`src/rtl/dmem_lsu_if.sv`:
```
// Word-only data memory port between the MEM-stage load/store unit (master)
// and the data memory (slave). Memory reads are combinational, writes land on posedge clk.
interface dmem_lsu_if;
  logic        dm_memread;
  logic        dm_memwrite;
  logic [31:0] dm_addr;
  logic [31:0] dm_wd;
  logic [31:0] dm_rd;

  modport master (
    output dm_memread, dm_memwrite, dm_addr, dm_wd,
    input  dm_rd
  );

  modport slave (
    input  dm_memread, dm_memwrite, dm_addr, dm_wd,
    output dm_rd
  );
endinterface

```
`src/rtl/dmem_lsu.sv`:
```
// MEM-stage load/store unit: turns byte/half/word loads and stores into word
// accesses, with a one-stall read-modify-write for sub-word stores.
module dmem_lsu #(
  parameter int unsigned MEM_WORDS = 256,
  parameter int unsigned CNT_W     = 16
) (
  input  logic              clk,
  input  logic              reset,
  input  logic              req_load,
  input  logic              req_store,
  input  logic [1:0]        req_size,
  input  logic              req_unsigned,
  input  logic [31:0]       req_addr,
  input  logic [31:0]       req_wdata,
  output logic              stall,
  output logic [31:0]       load_data,
  output logic              fault,
  dmem_lsu_if.master        dm,
  output logic [CNT_W-1:0]  cnt_load,
  output logic [CNT_W-1:0]  cnt_store,
  output logic [CNT_W-1:0]  cnt_rmw
);

  localparam int unsigned IDX_W = $clog2(MEM_WORDS);

  typedef enum logic {IDLE, RMW_WR} state_t;

  state_t             state_q;
  logic               fault_q;
  logic [31:0]        merge_q;
  logic [31:0]        addr_q;
  logic [CNT_W-1:0]   cnt_load_q, cnt_store_q, cnt_rmw_q;

  logic               misaligned, out_of_range, legal, req_any;
  logic [4:0]         bsh, hsh;
  logic [31:0]        rd_shb, rd_shh, ext, merged;

  assign req_any      = req_load | req_store;
  assign misaligned   = (req_size == 2'd3) ||
                        (req_size == 2'd1 && req_addr[0]) ||
                        (req_size == 2'd2 && req_addr[1:0] != 2'b00);
  assign out_of_range = (req_addr >> (IDX_W + 2)) != '0;
  assign legal        = !misaligned && !out_of_range;

  assign bsh    = {req_addr[1:0], 3'b000};
  assign hsh    = {req_addr[1], 4'b0000};
  assign rd_shb = dm.dm_rd >> bsh;
  assign rd_shh = dm.dm_rd >> hsh;

  always_comb begin
    ext    = dm.dm_rd;
    merged = req_wdata;
    case (req_size)
      2'd0: begin
        ext    = {{24{!req_unsigned & rd_shb[7]}}, rd_shb[7:0]};
        merged = (dm.dm_rd & ~(32'h0000_00FF << bsh)) | ({24'b0, req_wdata[7:0]} << bsh);
      end
      2'd1: begin
        ext    = {{16{!req_unsigned & rd_shh[15]}}, rd_shh[15:0]};
        merged = (dm.dm_rd & ~(32'h0000_FFFF << hsh)) | ({16'b0, req_wdata[15:0]} << hsh);
      end
      default: begin
        ext    = dm.dm_rd;
        merged = req_wdata;
      end
    endcase
  end

  // Outputs are forced low during reset so an in-flight RMW write is dropped immediately.
  always_comb begin
    dm.dm_memread  = 1'b0;
    dm.dm_memwrite = 1'b0;
    dm.dm_addr     = '0;
    dm.dm_wd       = '0;
    stall          = 1'b0;
    load_data      = '0;
    if (!reset) begin
      if (state_q == RMW_WR) begin
        dm.dm_memwrite = 1'b1;
        dm.dm_addr     = addr_q;
        dm.dm_wd       = merge_q;
      end else if (req_any && legal) begin
        dm.dm_addr = req_addr;
        if (req_store) begin
          if (req_size == 2'd2) begin
            dm.dm_memwrite = 1'b1;
            dm.dm_wd       = req_wdata;
          end else begin
            dm.dm_memread = 1'b1;
            stall         = 1'b1;
          end
        end else begin
          dm.dm_memread = 1'b1;
          load_data     = ext;
        end
      end
    end
  end

  always_ff @(posedge clk or posedge reset) begin
    if (reset) begin
      state_q     <= IDLE;
      fault_q     <= 1'b0;
      merge_q     <= '0;
      addr_q      <= '0;
      cnt_load_q  <= '0;
      cnt_store_q <= '0;
      cnt_rmw_q   <= '0;
    end else begin
      case (state_q)
        IDLE: begin
          if (req_any) begin
            if (!legal) begin
              fault_q <= 1'b1;
            end else if (req_store) begin
              if (req_size == 2'd2) begin
                cnt_store_q <= cnt_store_q + CNT_W'(1);
              end else begin
                merge_q <= merged;
                addr_q  <= req_addr;
                state_q <= RMW_WR;
              end
            end else begin
              cnt_load_q <= cnt_load_q + CNT_W'(1);
            end
          end
        end
        RMW_WR: begin
          cnt_store_q <= cnt_store_q + CNT_W'(1);
          cnt_rmw_q   <= cnt_rmw_q + CNT_W'(1);
          state_q     <= IDLE;
        end
        default: state_q <= IDLE;
      endcase
    end
  end

  assign fault     = fault_q;
  assign cnt_load  = cnt_load_q;
  assign cnt_store = cnt_store_q;
  assign cnt_rmw   = cnt_rmw_q;

endmodule

```
`src/flat_wrapper.sv`:
```
// flat-port wrapper written by rule: the top's interface ports become plain ports
module dmem_lsu_flat 
#(
  parameter int unsigned MEM_WORDS = 256,
  parameter int unsigned CNT_W     = 16
)
  (clk, reset, req_load, req_store, req_size, req_unsigned, req_addr, req_wdata, stall, load_data, fault, cnt_load, cnt_store, cnt_rmw, dm_dm_memread, dm_dm_memwrite, dm_dm_addr, dm_dm_wd, dm_dm_rd);
  dmem_lsu_if dm_i ();
  input  logic clk;
  input  logic reset;
  input  logic req_load;
  input  logic req_store;
  input  logic [1:0] req_size;
  input  logic req_unsigned;
  input  logic [31:0] req_addr;
  input  logic [31:0] req_wdata;
  output logic stall;
  output logic [31:0] load_data;
  output logic fault;
  output logic [CNT_W-1:0] cnt_load;
  output logic [CNT_W-1:0] cnt_store;
  output logic [CNT_W-1:0] cnt_rmw;
  output wire logic [$bits(dm_i.dm_memread)-1:0] dm_dm_memread;
  output wire logic [$bits(dm_i.dm_memwrite)-1:0] dm_dm_memwrite;
  output wire logic [$bits(dm_i.dm_addr)-1:0] dm_dm_addr;
  output wire logic [$bits(dm_i.dm_wd)-1:0] dm_dm_wd;
  input wire logic [$bits(dm_i.dm_rd)-1:0] dm_dm_rd;
  assign dm_dm_memread = dm_i.dm_memread;
  assign dm_dm_memwrite = dm_i.dm_memwrite;
  assign dm_dm_addr = dm_i.dm_addr;
  assign dm_dm_wd = dm_i.dm_wd;
  assign dm_i.dm_rd = dm_dm_rd;
  dmem_lsu #(.MEM_WORDS(MEM_WORDS), .CNT_W(CNT_W)) u_core (.clk(clk), .reset(reset), .req_load(req_load), .req_store(req_store), .req_size(req_size), .req_unsigned(req_unsigned), .req_addr(req_addr), .req_wdata(req_wdata), .stall(stall), .load_data(load_data), .fault(fault), .dm(dm_i), .cnt_load(cnt_load), .cnt_store(cnt_store), .cnt_rmw(cnt_rmw));
endmodule
```
`config.mk`:
```
export PLATFORM = asap7
export DESIGN_NAME = dmem_lsu_flat
export DESIGN_NICKNAME = d
export VERILOG_FILES = /design/src/rtl/dmem_lsu_if.sv /design/src/rtl/dmem_lsu.sv /design/src/flat_wrapper.sv
export SDC_FILE = /design/constraint.sdc
export NUM_CORES = 1
export LEC_CHECK = 0
export BUFFER_PORTS_ARGS = -buffer_cell BUFx2_ASAP7_75t_R
export CORE_ASPECT_RATIO = 2
export CORE_UTILIZATION = 35
export CORNER = TC
export CTS_CLUSTER_DIAMETER = 8
export CTS_CLUSTER_SIZE = 14
export DETAILED_ROUTE_END_ITERATION = 8
export GPL_TIMING_DRIVEN = 0
export HOLD_SLACK_MARGIN = 3.0
export PLACE_DENSITY = 0.66
export SLEW_MARGIN = 20
export SYNTH_ARGS = -nofsm -noshare
export SYNTH_HDL_FRONTEND = slang
export SYNTH_SLANG_ARGS = --single-unit
export TNS_END_PERCENT = 1
```
`constraint.sdc`:
```
# times in ps, capacitances in fF
create_clock -name clk -period 740 [get_ports clk]
set_input_delay 148 -clock clk [delete_from_list [all_inputs] [get_ports clk]]
set_output_delay 148 -clock clk [all_outputs]
set_load 3 [all_outputs]
```
======== Word level (Yosys, flattened, before mapping) ========
Index checks and enable logic that the tools add are counted.
storage, ports and cells
  word-level logic and storage cells ...... 88
  output and inout port bits .............. 148
  register bits ........................... 114
cells by class
  add/sub/neg operators ................... 3
  shifts and indexed selects .............. 6
  reduce and logical (&&, ||, !) cells .... 16
  eq/ne operators ......................... 7
  bitwise gates (word level) .............. 13
  muxes and demuxes ....................... 36
operators by type and width
  operator                 number
  $mux W32                 12
  $pmux W32 S2             2
  $and A32 B32 Y32         2
  $mux W16                 4
  $not A32 Y32             2
  $or A32 B32 Y32          2
  $add A16 B1 Y16 const B  3
  $pmux W16 S2             1
  $reduce_bool A32 Y1      1
  $shl A16 B5 Y32          1
  $shl A16 B5 Y32 const A  1
  $shl A8 B5 Y32           1
  $shl A8 B5 Y32 const A   1
  $shr A32 B5 Y16          1
  $shr A32 B5 Y8           1
  $mux W1                  16
  $reduce_and A4 Y1        2
  $ne A2 B1 Y1 const B     3
  $reduce_and A5 Y1        1
  $eq A2 B2 Y1 const B     2
  $logic_and A1 B1 Y1      4
  $not A1 Y1               4
  $logic_not A1 Y1         3
  $reduce_and A3 Y1        1
  other kinds (8)          10

======== Depth between registers and ports, before layout ========
  word-level depth ........................ 10
  mapped depth ............................ 9
  mapped depth without buffers ............ 6

======== Least setup slack after synthesis ========
Ideal clock, no wire load.
  path type ............................... input-to-output
  from .................................... input port reset
  to ...................................... output port dm_dm_wd[22]
  stages on the path ...................... 3
  slack ................................... 165.8 ps
  data arrival time ....................... 426.2 ps
  cells stage by stage .................... INVx1 > BUFx2 > AO32x1
between the ends
  word-level cells in the longest chain between the ends .. 1
ends and longest elaborated chain
  item         RTL line            source
  from (decl)  flat_wrapper.sv:10  input logic reset;
  $mux W32     dmem_lsu.sv:77      if (!reset) begin
  to (decl)    flat_wrapper.sv:26  output wire logic [$bits(dm_i.dm_wd)-1:0] dm_dm_wd;
Every way passes these cells.

======== Worst setup path in the final report ========
  from .................................... input port req_addr[26]
  to ...................................... output port dm_dm_wd[11]
between the ends
  word-level cells in the longest chain between the ends .. 7
ends and longest elaborated chain
  item                 RTL line            source
  from (decl)          flat_wrapper.sv:15  input logic [31:0] req_addr;
  $reduce_bool A32 Y1  dmem_lsu.sv:42      assign out_of_range = (req_addr >> (IDX_W + 2)) != '0;
  $logic_not A1 Y1     dmem_lsu.sv:43      assign legal = !misaligned && !out_of_range;
  $logic_and A1 B1 Y1  dmem_lsu.sv:43
  $logic_and A1 B1 Y1  dmem_lsu.sv:82      end else if (req_any && legal) begin
  $mux W32             dmem_lsu.sv:82
  $mux W32             dmem_lsu.sv:78      if (state_q == RMW_WR) begin
  $mux W32             dmem_lsu.sv:77
Every way passes these cells.

==> results.toml <==
[job]
cap_violations = 0

[critical_path]
cp-start-kind = "input port"
worstPathRequired_ps = 592
r2r_slack_ps = 350
cp_max_fo = 10
cp.arrival_ps = 481
endpoint_kind = "primary output"
worstRegToRegCells = 6
critPathCapture = "dm_dm_wd[11]"
timing.rr.end = "u_core.cnt_rmw[15]$_DFFE_PP0P_"
path_class = "in -> out"
crit_start = "req_addr[26]"
r2r_start = "u_core.state_q$_DFF_PP0_"

[floorplanning]
io_pins = 251
start_util_pct = 35.6
rows = 90
dieArea_sq_um = 379
fp.dieW_um = 14.3
die_height_um = 26.6
core_sq_um = 297

[placement]
dpl_cell_area_sq_um = 135
dp_hpwl_um = 2720
gp_congestion = 0.660
dp.cells = 1314
portBuffers = 250

[grt]
grt_usage_pct = 10.5
overflow = 0
grt_pass1_vias = 8690
grt_max_degree = 50
grt_first_pass_wirelength_um = 4880

[synthesis]
synth-seq-cells = 114
ys_types = 32
synth_top_cell_area_share_pct = 41.0
synth_top_area_cell = "DFFASRHQNx1"
yosysMostFrequentCell = "DFFASRHQNx1"
seq_area_frac_synth_pct = 41.0
synthTopCellsByCount = "DFFASRHQNx1 (114), INVx1 (91), OA21x2 (76)"
syn_area_per_cell_sq_um = 0.137
synth_ff_type = "DFFASRHQNx1"
ys_top_cells_by_area = "DFFASRHQNx1 (41%), OA21x2 (7.4%), AO32x1 (5.2%)"
synth_area_sq_um = 106
syn-instance-count = 769
synth-async-reset-ratio_pct = 100
yosys_warnings = 1

[routing]
vias_per_cell = 6.71
wl_per_cell_um = 2.46
drt_iter0_markers = 169
drc_errors = 0
dr_wl_m3_um = 1690
ant_nets = 0
num_vias = 9032
drt-m2-wl_um = 989
dr.pass1.iters = 4
wl_m4_um = 367
wl_um = 3310

[pwr]
p_total_uw = 468
ir_worst_vdd_uv = 1410
power_leakage_uw = 0.130
power-per-cell-area_mw_per_mm2 = 3290

[clock_network]
cts_buffers = 17
cts_resized = 0
root_buffer = "BUFx8"
cts.clk_slew.worst_paths_ps = 11
clk_latency_ps = 78
htreeDepth = 4
cts_setup_buffers = 0
cts.sinks = 114
clock_path_buffers = 2
cts_hold_buf = 0
cts_tree = "done"

[timing]
fin_crit_ps = 629
hold_violations = 0
finClkSkew_ps = 5.68
slew_headroom_pct = 72.0
tns_ps = 0
grt_setup_unrepaired = "false"
fmaxAchievable_mhz = 1590
tightest_slew_ps = 89.7
finalCritPeriodShare_pct = 84.9
slew_violations = 0
finalSetupViolations = 0
whs_ps = 61.2

[hold_path]
holdCritPathClass = "reg -> reg"

[outcome]
status = "finished clean"

[finish]
antenna_cells = 0
area_growth_pct = 34.7
fin_area_sq_um = 142
finalNetCount = 1256
finalNonFillerCells = 1346
drive_above_1_share_pct = 48.4
-- cells by family after synthesis --
family / after synthesis / share of synthesized area, %
xor gates and xnor gates: 40 / 6.21
AOI/OAI and AO/OA: 225 / 24.1
DFF: 114 / 41.0
buffers and inverters: 142 / 7.46
other: 1 / 0.0415
and+or+nand+nor: 247 / 21.3
-- critical path: stages --
cell and delay (ps):
BUFx2 15, OR4x1 37, OR5x1 56, NOR3x1 22, AND4x1 46, AND4x1 48
BUFx2 40, AO32x1 38, BUFx2 27
-- registers in the layout, indices dropped and copies added (netlist names) --
register and flops:
u_core.cnt_store 16, u_core.fault 1, u_core.cnt_rmw 16, u_core.cnt_load 16
u_core.addr_q 32, u_core.state_q 1, u_core.merge_q 32
-- metrics by stage --
stage	util, %	worst slack (ps)
4_1_cts	47.9	108
2_1_floorplan	-	166
5_1_grt	47.9	98.8
3_3_place_gp	45.2	32.9
3_5_place_dp	45.5	110
6_report	47.9	111
-- layout make-up --
type                       count  area, sq um
timing repair buffer         252         19.1
sequential                   114         43.2
inverter                      91         3.98
tap                          180         5.25
tie                          114         4.99
clock inverter                 9        0.802
clock buffer                  23         6.47
fill                        1556          154
multi-input combinational    512         54.4
buffer                        51         3.92
-- cells in the final DEF (no fill, tap or decap), drive strengths merged, types with 4 or more instances in the layout --
cell type / instances
OA211: 6
INV: 100
AND2: 58
BUF: 326
NAND2: 23
OAI21: 7
OR4: 14
OR2: 30
AO221: 5
OA22: 4
AO21: 54
AO222: 21
DFFASRHQN: 114
AO32: 47
OR3: 21
XNOR2: 39
NOR2: 62
TIEHI: 114
AND3: 21
OA21: 76
OR5: 13
-- report_power, final --
group	internal [uW]	leakage (uW)	switching, uW
clock	189	0.0111	93.9
sequential	127	0.0198	0.000395
combinational	25.2	0.0993	31.8
total	342	0.130	126
-- worst min path at each step --
stage	start	endpoint	slack (ps)	depth (start not counted)
2_1_floorplan	u_core.addr_q[10]$_DFFE_PP0P_	u_core.addr_q[10]$_DFFE_PP0P_	59	1
3_3_place_gp	u_core.addr_q[18]$_DFFE_PP0P_	u_core.addr_q[18]$_DFFE_PP0P_	62	1
3_5_place_dp	u_core.addr_q[23]$_DFFE_PP0P_	u_core.addr_q[23]$_DFFE_PP0P_	61	1
4_1_cts	u_core.addr_q[23]$_DFFE_PP0P_	u_core.addr_q[23]$_DFFE_PP0P_	62	1
5_1_grt	u_core.addr_q[30]$_DFFE_PP0P_	u_core.addr_q[30]$_DFFE_PP0P_	62	1
6_report	u_core.addr_q[18]$_DFFE_PP0P_	u_core.addr_q[18]$_DFFE_PP0P_	61	1
-- per-layer routing --
metal  up-vias  part of all wire, %  global-route usage [%]
M7           -                 0.36                   0.326
M5           2                  7.4                    5.92
M2        4907                   30                    17.9
M6           2                    0                  0.0165
M3         653                   51                    22.6
M4         133                   11                    4.92
M1        3335                    -                       -
Power figures use the tool's default switching activity.
